## src/rtl/piso_serializer.sv

```systemverilog
// Parallel-in serial-out frame transmitter with one-entry holding register.
// Define PISO_PARITY_EN to append an even-parity cell to every frame.
module piso_serializer #(
  parameter int WIDTH      = 4,
  parameter bit MSB_FIRST  = 1'b1,
  parameter int GAP_CYCLES = 1
) (
  input  logic             clk,
  input  logic             clear_n,
  input  logic [WIDTH-1:0] din,
  input  logic             din_valid,
  output logic             din_ready,
  output logic             so,
  output logic             so_en,
  output logic             frame_start,
  output logic             done,
  output logic             busy
);

  localparam int BW = $clog2(WIDTH);
  localparam int GW = (GAP_CYCLES < 2) ? 1 : $clog2(GAP_CYCLES + 1);
  localparam logic [BW-1:0] BIT_LAST = BW'(WIDTH - 1);
  localparam logic [GW-1:0] GAP_LAST =
    GW'((GAP_CYCLES > 0) ? GAP_CYCLES - 1 : 0);

  typedef enum logic [1:0] {
    IDLE  = 2'd0,
    SHIFT = 2'd1,
`ifdef PISO_PARITY_EN
    PAR   = 2'd2,
`endif
    GAP   = 2'd3
  } state_t;

  state_t           state_q, state_d;
  logic [WIDTH-1:0] sh_q, sh_d;
  logic [WIDTH-1:0] hold_q;
  logic             hold_full_q, hold_full_d;
  logic [BW-1:0]    bit_cnt_q, bit_cnt_d;
  logic [GW-1:0]    gap_cnt_q, gap_cnt_d;
  logic             load;
  logic             so_d, so_en_d, fs_d, done_d, busy_d;
`ifdef PISO_PARITY_EN
  logic             par_q, par_d;
`endif

  always_ff @(posedge clk or negedge clear_n) begin
    if (!clear_n) state_q <= IDLE;
    else          state_q <= state_d;
  end

  // load = end of a frame (or idle) with a word waiting in the holding register
  always_comb begin
    state_d   = state_q;
    sh_d      = sh_q;
    bit_cnt_d = bit_cnt_q;
    gap_cnt_d = gap_cnt_q;
    load      = 1'b0;
`ifdef PISO_PARITY_EN
    par_d     = par_q;
`endif
    unique case (state_q)
      IDLE: load = hold_full_q;
      SHIFT: begin
        if (bit_cnt_q != BIT_LAST) begin
          bit_cnt_d = bit_cnt_q + 1'b1;
          sh_d = MSB_FIRST ? (sh_q << 1) : (sh_q >> 1);
        end else begin
`ifdef PISO_PARITY_EN
          state_d = PAR;
`else
          if (GAP_CYCLES > 0) begin
            state_d   = GAP;
            gap_cnt_d = '0;
          end else begin
            state_d = IDLE;
            load    = hold_full_q;
          end
`endif
        end
      end
`ifdef PISO_PARITY_EN
      PAR: begin
        if (GAP_CYCLES > 0) begin
          state_d   = GAP;
          gap_cnt_d = '0;
        end else begin
          state_d = IDLE;
          load    = hold_full_q;
        end
      end
`endif
      GAP: begin
        if (gap_cnt_q != GAP_LAST) begin
          gap_cnt_d = gap_cnt_q + 1'b1;
        end else begin
          state_d = IDLE;
          load    = hold_full_q;
        end
      end
      default: state_d = IDLE;
    endcase
    if (load) begin
      state_d   = SHIFT;
      sh_d      = hold_q;
      bit_cnt_d = '0;
`ifdef PISO_PARITY_EN
      par_d     = ^hold_q;
`endif
    end
    hold_full_d = hold_full_q;
    if (load)                          hold_full_d = 1'b0;
    else if (din_valid && !hold_full_q) hold_full_d = 1'b1;
  end

  // outputs describe the cell entered on the coming edge
  always_comb begin
    so_d    = 1'b0;
    so_en_d = 1'b0;
    fs_d    = 1'b0;
    done_d  = 1'b0;
    unique case (state_d)
      SHIFT: begin
        so_d    = MSB_FIRST ? sh_d[WIDTH-1] : sh_d[0];
        so_en_d = 1'b1;
        fs_d    = (bit_cnt_d == '0);
`ifndef PISO_PARITY_EN
        done_d  = (bit_cnt_d == BIT_LAST);
`endif
      end
`ifdef PISO_PARITY_EN
      PAR: begin
        so_d    = par_d;
        so_en_d = 1'b1;
        done_d  = 1'b1;
      end
`endif
      default: ;
    endcase
    busy_d = (state_d != IDLE) || hold_full_d;
  end

  always_ff @(posedge clk or negedge clear_n) begin
    if (!clear_n) begin
      sh_q        <= '0;
      hold_q      <= '0;
      hold_full_q <= 1'b0;
      bit_cnt_q   <= '0;
      gap_cnt_q   <= '0;
      so          <= 1'b0;
      so_en       <= 1'b0;
      frame_start <= 1'b0;
      done        <= 1'b0;
      busy        <= 1'b0;
`ifdef PISO_PARITY_EN
      par_q       <= 1'b0;
`endif
    end else begin
      sh_q        <= sh_d;
      hold_full_q <= hold_full_d;
      bit_cnt_q   <= bit_cnt_d;
      gap_cnt_q   <= gap_cnt_d;
      so          <= so_d;
      so_en       <= so_en_d;
      frame_start <= fs_d;
      done        <= done_d;
      busy        <= busy_d;
`ifdef PISO_PARITY_EN
      par_q       <= par_d;
`endif
      if (din_valid && !hold_full_q) hold_q <= din;
    end
  end

  assign din_ready = !hold_full_q;

endmodule

```

## config.mk

```make
export PLATFORM = asap7
export DESIGN_NAME = piso_serializer
export DESIGN_NICKNAME = d
export VERILOG_FILES = /design/src/rtl/piso_serializer.sv
export SDC_FILE = /design/constraint.sdc
export NUM_CORES = 1
export LEC_CHECK = 0
export BUFFER_PORTS_ARGS = -buffer_cell BUFx4_ASAP7_75t_R
export CELL_PAD_IN_SITES_DETAIL_PLACEMENT = 0
export CELL_PAD_IN_SITES_GLOBAL_PLACEMENT = 1
export CORE_MARGIN = 1
export CORE_UTILIZATION = 48
export CORNER = TC
export CTS_CLUSTER_DIAMETER = 10
export DETAILED_ROUTE_END_ITERATION = 7
export PLACE_DENSITY = 0.82
export SYNTH_ARGS = -nofsm -noshare
export SYNTH_HDL_FRONTEND = slang
export SYNTH_SLANG_ARGS = --single-unit
```

## constraint.sdc

```tcl
# times in ps, capacitances in fF
create_clock -name clk -period 461 [get_ports clk]
set_input_delay 115.25 -clock clk [delete_from_list [all_inputs] [get_ports clk]]
set_output_delay 115.25 -clock clk [all_outputs]
set_load 5 [all_outputs]
```

**Word-level counts from Yosys, hierarchy flattened**

Cells that the tools add are included.
Widths: inputs -> output; s select.

- Bits in registers: 19
- Bits in latches: 0
- RAM bits: 0
- Bits in read-only memories: 0
- Input port bits: 7
- Output and inout bits: 6
- Logic and storage cells: 52
- Memories: 0

- Add/sub/neg operators: 2
- Multiply operators: 0
- Div/mod/pow operators: 0
- Order comparisons: 0
- Equality and inequality tests: 6
- Shift operators: 0
- Multiplexer cells: 21
- Bitwise operators: 0
- Reduce and logical (&&, ||, !) cells: 11

Operators with widths:

| cell | count |
|---|---|
| $mux 2 | 6 |
| $mux 4 | 3 |
| $mux 1 | 9 |
| $reduce_bool 2->1 | 4 |
| $pmux 2 s3 | 1 |
| $eq 2x1->1 const B | 2 |
| $eq 2x2->1 const B | 2 |
| $logic_not 2->1 | 2 |
| $ne 2x2->1 const B | 2 |
| $pmux 1 s2 | 2 |
| $reduce_and 2->1 | 2 |
| $add 2x1->2 const B | 1 |
| $add 1x1->1 const B | 1 |
| $logic_and 1x1->1 | 1 |
| $logic_not 1->1 | 1 |
| $logic_or 1x1->1 | 1 |

**Longest topological paths before layout**

Gate-level depths: netlist of run 1.

- Depth in word-level cells: 6
- Gate-level depth with buffers: 4
- Depth with buffers taken out: 4

**Least setup slack after synthesis of run 1**

Ideal clock, no wire load.

- Kind: register -> register
- From: register hold_full_q
- To: register sh_q[2]
- Library setup time: 8.5 ps
- Arrival: 213.4 ps
- Data required time: 452.5 ps
- Slack: 239.0 ps
- Stages on the path, launching flop included: 5
- Path buffers: 0
- Clock period less this slack: 222.0 ps
- Cell sequence: DFFASRHQNx1 -> OR2x2 -> OA21x2 -> AO21x2 -> AO222x2

- Cells in the longest elaborated chain, start to end: 4
- Elaborated cells on any way between the ends: 6
- Those cells by class: mux (3); reduce/logical (3)

Ends and longest elaborated chain:

| item | RTL line | source |
|---|---|---|
| from (decl) | 38 | `logic hold_full_q, hold_full_d;` |
| from (signal assigned) | 160 | `hold_full_q <= hold_full_d;` |
| $mux 1 | 94 | `if (gap_cnt_q != GAP_LAST) begin` |
| $pmux 1 s2 (*) | 62 | `unique case (state_q)` |
| $reduce_bool 2->1 (no source line) | -- |  |
| $reduce_and 2->1 (no source line) | -- |  |
| to (signal assigned) | 145 | `sh_q <= '0;` |
| to (signal assigned) | 159 | `sh_q <= sh_d;` |
| to (decl) | 36 | `logic [WIDTH-1:0] sh_q, sh_d;` |

Every way passes the cells marked *; elsewhere a longest branch is shown, timed or not.
A chain may end at the register's enable or synchronous reset.

**Final worst setup path of run 1**

- From: register hold_full_q
- To: output din_ready

- Cells in the longest elaborated chain, start to end: 1

Ends and longest elaborated chain:

| item | RTL line | source |
|---|---|---|
| $logic_not 1->1 | 175 | `assign din_ready = !hold_full_q;` |
| to (decl) | 12 | `output logic din_ready,` |

Every way passes these cells.

==> results of run 1 <==
==> flip-flops by register name, summed over array words and instances, names as in the netlist <==
signal and count:
hold_q 4, sh_q 4, bit_cnt_q 2, state_q 2, busy 1, done 1, frame_start 1, hold_full_q 1
so 1, so_en 1
==> cells by family (layout without fill, tap and decap cells) <==
logic type      count (synthesis)  after routing  share of synthesized area [%]
compound gates                 21             21                           21.3
simple gates                   17             17                           13.0
other cells                     1             18                          0.361
buf+inv                        20             35                           7.81
xor+xnor                        1              1                           1.32
flops                          18             18                           56.3
==> metal layers <==
metal	wire length, microns	vias up
M4	13	8
M3	94	34
M2	68	396
M7	0	-
M1	-	303
M5	5	0
M6	0	0
==> metrics by stage <==
stage | hold slack, ps | area [sq um]
after floorplan | 63.6 | 12.9
after global placement | 68.5 | 15.1
after detailed placement | 68.4 | 15.1
after CTS | 66.7 | 15.5
after global routing | 67.7 | 15.5
final | 65.6 | 15.5
==> path summary, 6_finish.rpt <==
| check | end | slack, ps | depth (start not counted) | startpoint |
|---|---|---|---|---|
| setup / recovery | din_ready | 130 | 1 | hold_full_q$_DFF_PN0_ |
| hold / removal | sh_q[3]$_DFF_PN0_ | 66 | 1 | hold_q[3]$_DFFE_PN0P_ |
| setup reg to reg | sh_q[1]$_DFFE_PN0P_ | 211 | 4 | hold_full_q$_DFF_PN0_ |
| hold reg to reg | sh_q[3]$_DFF_PN0_ | 66 | 1 | hold_q[3]$_DFFE_PN0P_ |
| max in group asynchronous | bit_cnt_q[0]$_DFF_PN0_ | 373 | 1 | clear_n |
| min in group asynchronous | hold_q[2]$_DFFE_PN0P_ | 69 | 1 | clear_n |
==> synthesized netlist by cell type <==
cell         number
DFFASRHQNx1      18
AND4x1            1
AND3x1            6
XOR2x2            1
OA31x2            1
AO21x2            1
OA22x2            2
INVx1            18
AOI211x1          1
AO222x2           2
OR4x1             1
BUFx2             1
INVx4             1
NOR2x1            1
AND2x2            1
TIEHIx1           1
NAND2x1           2
AOI21x1           3
OR2x2             2
NOR2x2            1
AO21x1            5
AO22x1            1
OR3x1             2
OA211x2           1
OA21x2            4
==> where the power goes <==
| group | switching, W | leakage [nW] | total (W) | internal (W) |
|---|---|---|---|---|
| Combinational | 0.0000586 | 5.78 | 0.000119 | 0.0000600 |
| Clock | 0.0000139 | 0.443 | 0.0000278 | 0.0000140 |
| Sequential | 0.0000200 | 3.15 | 0.0000959 | 0.0000759 |
==> cell type report <==
type,instances,area (sq um)
fillers,151,8.68
flip-flops and latches,18,6.82
multi-input cells,39,4.32
repair buffers,12,1.22
well taps,36,1.05
inverters,19,0.875
tie cells,18,0.787
clock buffers,4,0.394
==> results_dict.tcl, run 1 <==
set metrics [dict create \
    status "finished, final reports clean" \
    synthCells 78 \
    endpoint_kind "output port" \
    synthTopCellsByArea "DFFASRHQNx1 56%, INVx1 6.5%, AND3x1 4.3%" \
    mostFrequentLayoutCells "18 x INVx1, 18 x DFFASRHQNx1, 18 x TIEHIx1" \
    detail_route.drc_violations 0 \
    yosysTopAreaCellShare_pct 56.3 \
    path_clk_slew_ps 31 \
    totalWireLength_microns 182 \
    wl_per_cell_microns 1.25 \
    post_cts.repair.setup_buffers 0 \
    classification_of_the_worst_setup_path "flip-flop to output port" \
    setup_ws_ps 130 \
    antenna-diode-count 0 \
    slew_headroom_pct 63.0 \
    gr-max-usage-layer "M2" \
    vias_per_cell 5.08 \
    clk-insertion-delay-late_ps 45 \
    worstPathArrival_ps 216 \
    placeableCoreArea_sq_um 24.1 \
    ys_seq_elements 18 \
    pin_slew_with_the_least_headroom_to_its_limit_ps 118 \
    fmax_mhz 3020 \
    synthesis.yosys.warnings 1 \
    grt_use_m2_pct 11.2 \
    global_route_wire_length_before_repair_microns 323 \
    critical_path.slowest_cell "DFFASRHQNx1" \
    numPortBuffers 12 \
    cts_htree_levels 1 \
    grt.total_usage_pct 5.22 \
    utilization_pct 64.1 \
    area_growth_pct 27.5 \
    setup_viol 0 \
    grt.overflow.total 0 \
    hold_viol 0 \
    start_kind "flip-flop" \
    firstDrtPassIters 3 \
    place_ws_ps 185 \
    setup_total_negative_slack_ps 0 \
    grt_start_max_net_pins 19 \
    post_route_cells_drive_above_1_share_pct 30.0 \
    core.rowCount 18 \
    period_share_pct 71.8 \
    synthesis.area_per_instance_sq_um 0.156 \
    cts.sinks 18 \
    ys_seq_area_share_pct 56.3 \
    die-area_sq_um 49.4 \
    critical_path_peak_fanout 14 \
    fp.dieH_microns 7.03 \
    dp.final_hpwl_microns 144 \
    maxCapViolations 0 \
    netlist-cell-type-count 25 \
    cts_root_buffer "BUFx2" \
    total_buffers_and_inverters_traversed_by_the_critical_path 1 \
    finalClockSkew_ps 3.69 \
    finalMaxSlewViolations 0 \
    design.final.nets 118 \
    number_of_global_route_vias_before_repair 735 \
    rsz_0062_raised_after_global_routing "no" \
    initial_core_util_pct 50.2 \
    syn-cell-area_sq_um 12.1 \
    die_w_microns 7.03 \
    instances_no_fill 146 \
    cts_made_buffers 3 \
    gp_congestion 0.492 \
    power.leakage_nw 9.38 \
    use_m4_pct 2.02 \
    ir_drop_mv 5.30 \
    numPlacedInstances 142 \
    max_stage_delay_ps 110 \
    cts.repair.resized 0 \
    detail-route-antenna-nets 0 \
    cp_top_family "flip-flops" \
    period_minus_slack_ps 331 \
    ioPinCount 13 \
    worst_hold_path_type "flip-flop to flip-flop" \
    num_vias 741 \
    drt-initial-drc-count 22 \
    tritoncts_clock_tree "done" \
    synth_largest_area_cell "DFFASRHQNx1" \
    post-layout-total-power_w 0.000242 \
    cts_buffer_depth 2 \
    power_per_cell_area_nw_per_um2 15700 \
    worstPathRequired_ps 346 \
    cts-hold-fix-buffers 0 \
    timing.critical_path.cells "BUFx4" \
    globalRoutem3Util_pct 10.5 \
]
Note: power is estimated with default switching activity, not from simulation.
==> inputs of run 2 (changes only) <==
--- a/config.mk
+++ b/config.mk
@@ -9,11 +9,11 @@
 export CELL_PAD_IN_SITES_DETAIL_PLACEMENT = 0
 export CELL_PAD_IN_SITES_GLOBAL_PLACEMENT = 1
 export CORE_MARGIN = 1
-export CORE_UTILIZATION = 48
+export CORE_UTILIZATION = 41
 export CORNER = TC
 export CTS_CLUSTER_DIAMETER = 10
 export DETAILED_ROUTE_END_ITERATION = 7
-export PLACE_DENSITY = 0.82
+export PLACE_DENSITY = 0.74
 export SYNTH_ARGS = -nofsm -noshare
 export SYNTH_HDL_FRONTEND = slang
 export SYNTH_SLANG_ARGS = --single-unit
==> constraint.sdc (replaced) <==
# times in ps, capacitances in fF
create_clock -name clk -period 280 [get_ports clk]
set_input_delay 70 -clock clk [delete_from_list [all_inputs] [get_ports clk]]
set_output_delay 70 -clock clk [all_outputs]
set_load 5 [all_outputs]
==> run 2 against run 1 <==
Effect of this change:
- count of clock-buffer cells in the layout fell by 1
- cell area fell by 0.19%
- sequential cell count did not move
- clock skew barely moved
- combinational power rose by 69%
- worst setup slack got worse by 110 ps
- register-to-register slack got worse by 160 ps
- sequential share of layout area rose by 0.083 points
- die area rose by 12%
- critical path depth did not move
- global-route usage fell by 1.1 points
==> results_dict.tcl, run 2 (synthesis gave the netlist of run 1 again) <==
set metrics [dict create \
    fmax_mhz 3780 \
    place_ws_ps 55.4 \
    power.leakage_nw 9.25 \
    totalWireLength_microns 180 \
    firstDrtPassIters 3 \
    num_vias 757 \
    grt.total_usage_pct 4.16 \
    grt_start_max_net_pins 19 \
    dp.final_hpwl_microns 146 \
    max_stage_delay_ps 97 \
    cts_htree_levels 1 \
    detail-route-antenna-nets 0 \
    vias_per_cell 5.11 \
    cts_root_buffer "BUFx2" \
    die_w_microns 7.44 \
    area_growth_pct 27.3 \
    hold_viol 0 \
    worst_hold_path_type "input port to async pin" \
    critical_path.slowest_cell "DFFASRHQNx1" \
    total_buffers_and_inverters_traversed_by_the_critical_path 1 \
    ioPinCount 13 \
    crit-reg2reg-capture "sh_q[2]$_DFFE_PN0P_" \
    rrSetupSlack_ps 50 \
    setup_ws_ps 15.5 \
    timing.critical_path.cells "BUFx4" \
    initial_core_util_pct 43.8 \
    global_route_wire_length_before_repair_microns 307 \
    finalClockSkew_ps 3.65 \
    cts-hold-fix-buffers 0 \
    core.rowCount 19 \
    clk-insertion-delay-late_ps 44 \
    critical_path_peak_fanout 10 \
    period_minus_slack_ps 264 \
    maxCapViolations 0 \
    r2r.worst_path.cells 4 \
    fp.dieH_microns 7.44 \
    setup_viol 0 \
    path_clk_slew_ps 28 \
    antenna-diode-count 0 \
    gp_congestion 0.480 \
    cts_made_buffers 3 \
    classification_of_the_worst_setup_path "flip-flop to output port" \
    rsz_0062_raised_after_global_routing "no" \
    status "finished, final reports clean" \
    slew_headroom_pct 72.6 \
    endpoint_kind "output port" \
    die-area_sq_um 55.3 \
    number_of_global_route_vias_before_repair 711 \
    tritoncts_clock_tree "done" \
    worstPathArrival_ps 194 \
    numPortBuffers 12 \
    post_route_cells_drive_above_1_share_pct 30.0 \
    finalMaxSlewViolations 0 \
    mostFrequentLayoutCells "18 x INVx1, 18 x DFFASRHQNx1, 18 x TIEHIx1" \
    start_kind "flip-flop" \
    post_cts.repair.setup_buffers 0 \
    setup_total_negative_slack_ps 0 \
    pin_slew_with_the_least_headroom_to_its_limit_ps 87.7 \
    period_share_pct 94.4 \
    wl_per_cell_microns 1.22 \
    power_per_cell_area_nw_per_um2 25200 \
    detail_route.drc_violations 0 \
    cts_buffer_depth 2 \
    cp_top_family "flip-flops" \
    design.final.nets 119 \
    r2r-start "hold_full_q$_DFF_PN0_" \
    ir_drop_mv 10.3 \
    grt.overflow.total 0 \
    top_flop_regs "hold_q x4, sh_q x4" \
    cts.sinks 18 \
    worstPathRequired_ps 210 \
    drt-initial-drc-count 16 \
    placeableCoreArea_sq_um 27.7 \
    cts.repair.resized 0 \
]
## run 2: worst max-delay path by stage
stage | startpoint | to | slack (ps) | cells after the start
2_1_floorplan | hold_full_q$_DFF_PN0_ | sh_q[2]$_DFFE_PN0P_ | 58 | 4
3_3_place_gp | hold_full_q$_DFF_PN0_ | sh_q[2]$_DFFE_PN0P_ | 58 | 4
3_5_place_dp | hold_full_q$_DFF_PN0_ | sh_q[2]$_DFFE_PN0P_ | 55 | 4
4_1_cts | hold_full_q$_DFF_PN0_ | din_ready | 15 | 1
5_1_grt | hold_full_q$_DFF_PN0_ | din_ready | 10 | 1
6_report | hold_full_q$_DFF_PN0_ | din_ready | 16 | 1
## run 2: worst reg2reg max path: stages (launching register included)
cell and delay, ps:
DFFASRHQNx1 97, OR2x2 39, OA21x2 18, AO21x2 29
AO222x2 43
## run 2: through the flow
| stage | std cells | hold slack [ps] | util (%) | total power, W | area (sq um) |
|---|---|---|---|---|---|
| 6_report | 148 | 23.9 | 55.7 | 0.000388 | 15.4 |
| 5_1_grt | 148 | 23.0 | 55.7 | 0.000403 | 15.4 |
| 4_1_cts | 148 | 25.3 | 55.7 | 0.000390 | 15.4 |
| 3_5_place_dp | 145 | 68.7 | 54.9 | 0.000360 | 15.2 |
| 3_3_place_gp | 145 | 68.9 | 54.9 | 0.000358 | 15.2 |
| 2_1_floorplan | 95 | 48.8 | - | 0.000320 | 12.9 |
## run 2: power by group
part / internal, W / leakage [nW] / switching, W / total [W]
logic: 0.000101 / 5.89 / 0.000100 / 0.000201
registers: 0.000125 / 3.15 / 0.0000302 / 0.000155
clock network: 0.0000112 / 0.205 / 0.0000210 / 0.0000322
## run 2: cell type report
cell class              instances  area [sq um]
tie cells                      18         0.787
clock buffers                   3         0.219
well taps                      38          1.11
fillers                       161          12.3
multi-input cells              39          4.32
repair buffers                 13          1.31
flip-flops and latches         18          6.82
inverters                      19         0.875
## run 2: layer usage
| layer | global-route usage [%] | routed length (microns) | vias up |
|---|---|---|---|
| M1 | - | - | 304 |
| M2 | 9.27 | 75 | 421 |
| M3 | 7.85 | 85 | 24 |
| M4 | 1.67 | 11 | 8 |
| M5 | 1.70 | 7 | 0 |
| M6 | 0 | 0 | 0 |
| M7 | 0 | 0 | - |
==> inputs of run 3 (changes only) <==
--- a/config.mk
+++ b/config.mk
@@ -8,6 +8,7 @@
 export BUFFER_PORTS_ARGS = -buffer_cell BUFx4_ASAP7_75t_R
 export CELL_PAD_IN_SITES_DETAIL_PLACEMENT = 0
 export CELL_PAD_IN_SITES_GLOBAL_PLACEMENT = 1
+export CORE_ASPECT_RATIO = 1.2
 export CORE_MARGIN = 1
 export CORE_UTILIZATION = 41
 export CORNER = TC
==> run 3 against run 2 <==
Effect of this change:
- sequential power about the same
- die area up 0.16%
- clock skew about the same
- utilization up 0.73 points
- highest routed layer unchanged
==> results_dict.tcl, run 3 (synthesis gave the netlist of run 1 again) <==
set metrics [dict create \
    core.rowCount 21 \
    firstDrtPassIters 2 \
    dp.final_hpwl_microns 146 \
    register_area_sq_um 6.82 \
    fp.dieH_microns 7.96 \
    proportion_of_power_drawn_by_the_clock_network_pct 11.6 \
    power.leakage_nw 9.49 \
    period_share_pct 95.9 \
    drt-initial-drc-count 7 \
    grt_start_max_net_pins 19 \
    fmax_mhz 3720 \
    number_of_global_route_vias_before_repair 698 \
    cts_root_buffer "BUFx2" \
    design.final.nets 119 \
    post_route_cells_drive_above_1_share_pct 30.6 \
    rsz_0062_raised_after_global_routing "no" \
    setup_viol 0 \
    initial_core_util_pct 43.5 \
    area_growth_pct 29.7 \
    setup_ws_ps 11.3 \
    route.m3.wl_microns 98 \
    critical_path.slowest_cell "DFFASRHQNx1" \
    critical_path_peak_fanout 10 \
    sw_frac_of_total_pct 38.5 \
    period_minus_slack_ps 269 \
    crit_cells 1 \
    classification_of_the_worst_setup_path "flip-flop to output port" \
    dr_wl_m4_microns 14 \
    multi_input_comb_area_sq_um 4.32 \
    clk-insertion-delay-late_ps 45 \
    antenna-diode-count 0 \
    ir_drop_mv 9.55 \
    die_w_microns 6.97 \
    path_clk_slew_ps 32 \
    tritoncts_clock_tree "done" \
    cp_top_family "flip-flops" \
    internal_power_w 0.000249 \
    cts_htree_levels 1 \
    slew_headroom_pct 72.3 \
    total_buffers_and_inverters_traversed_by_the_critical_path 1 \
    switchingPower_w 0.000156 \
    worst_hold_path_type "input port to async pin" \
    ioPinCount 13 \
    finalClockSkew_ps 3.60 \
    max_stage_delay_ps 99 \
    r2r.worst_path.cells 4 \
    power_per_cell_area_nw_per_um2 25700 \
    top_flop_regs "hold_q x4, sh_q x4" \
    cts.sinks 18 \
    pin_slew_with_the_least_headroom_to_its_limit_ps 88.6 \
    comb_power_share_pct 50.1 \
    post_cts.repair.setup_buffers 0 \
    die-area_sq_um 55.4 \
    cts_made_buffers 3 \
    place_ws_ps 55.9 \
    worstPathArrival_ps 199 \
    endpoint_kind "output port" \
    worstPathRequired_ps 210 \
    maxCapViolations 0 \
    status "finished, final reports clean" \
    wl_m2_microns 68 \
    placeableCoreArea_sq_um 27.9 \
    num-fill-cells 138 \
    vias_per_cell 5.01 \
    cts-hold-fix-buffers 0 \
    gp_congestion 0.486 \
    detail-route-antenna-nets 0 \
    grt.overflow.total 0 \
    mostFrequentLayoutCells "18 x INVx1, 18 x DFFASRHQNx1, 18 x TIEHIx1" \
    numPortBuffers 12 \
    setup_total_negative_slack_ps 0 \
    finalMaxSlewViolations 0 \
    global_route_wire_length_before_repair_microns 300 \
    cts_buffer_depth 2 \
    cts.repair.resized 0 \
    hold_viol 0 \
    timing.critical_path.cells "BUFx4" \
    sequentialPowerShare_pct 38.4 \
    grt.total_usage_pct 4.41 \
    totalWireLength_microns 190 \
    start_kind "flip-flop" \
    num_vias 767 \
    wl_per_cell_microns 1.24 \
    detail_route.drc_violations 0 \
]
## run 3: cell count changes in the layout (fill, tap and decap cells not counted)
cell	delta
BUFx8	+1
## run 3: area by class of cell
class                   count  share of cell area [%]
clock buffers               4                    2.50
repair buffers             13                    8.34
flip-flops and latches     18                    43.4
multi-input cells          39                    27.4
well taps                  42                    7.78
inverters                  19                    5.56
tie cells                  18                    5.00
## run 3: per-layer routing
layer  share of wire [%]  track usage (%)  up-vias
M1                     -                -      305
M2                    36             8.68      425
M3                    52             9.14       28
M4                   7.4             1.78        9
M5                   4.2             2.08        0
M6                     0                0        0
M7                     0                0        -
## run 3: worst paths after layout
path                                       startpoint                endpoint  slack (ps)
worst max-delay path            hold_full_q$_DFF_PN0_               din_ready          11
worst min-delay path                          clear_n  bit_cnt_q[0]$_DFF_PN0_          23
worst max register to register  hold_full_q$_DFF_PN0_     sh_q[1]$_DFFE_PN0P_          50
worst min register to register  hold_q[3]$_DFFE_PN0P_       sh_q[3]$_DFF_PN0_          65
max in group asynchronous                     clear_n   hold_q[2]$_DFFE_PN0P_         239
min in group clk                               din[3]   hold_q[3]$_DFFE_PN0P_          49
## run 3: metrics by stage
stage               area (sq um)  total power, W  instances  util [%]  hold WS, ps
global placement            15.3        0.000360        149      55.0         69.6
CTS                         15.7        0.000406        153      56.5         23.8
detailed placement          15.3        0.000360        149      55.0         68.0
finish                      15.7        0.000404        153      56.5         22.9
floorplan                   12.9        0.000320         95         -         48.8
global route                15.7        0.000418        153      56.5         21.8
## run 3: power groups by stage
stage                     Sequential, W  Combinational (W)  Clock (W)
final                          0.000155           0.000202  0.0000468
after global routing           0.000158           0.000211  0.0000489
after CTS                      0.000155           0.000203  0.0000471
after detailed placement       0.000158           0.000203          0
after global placement         0.000158           0.000202          0
after floorplan                0.000155           0.000165          0
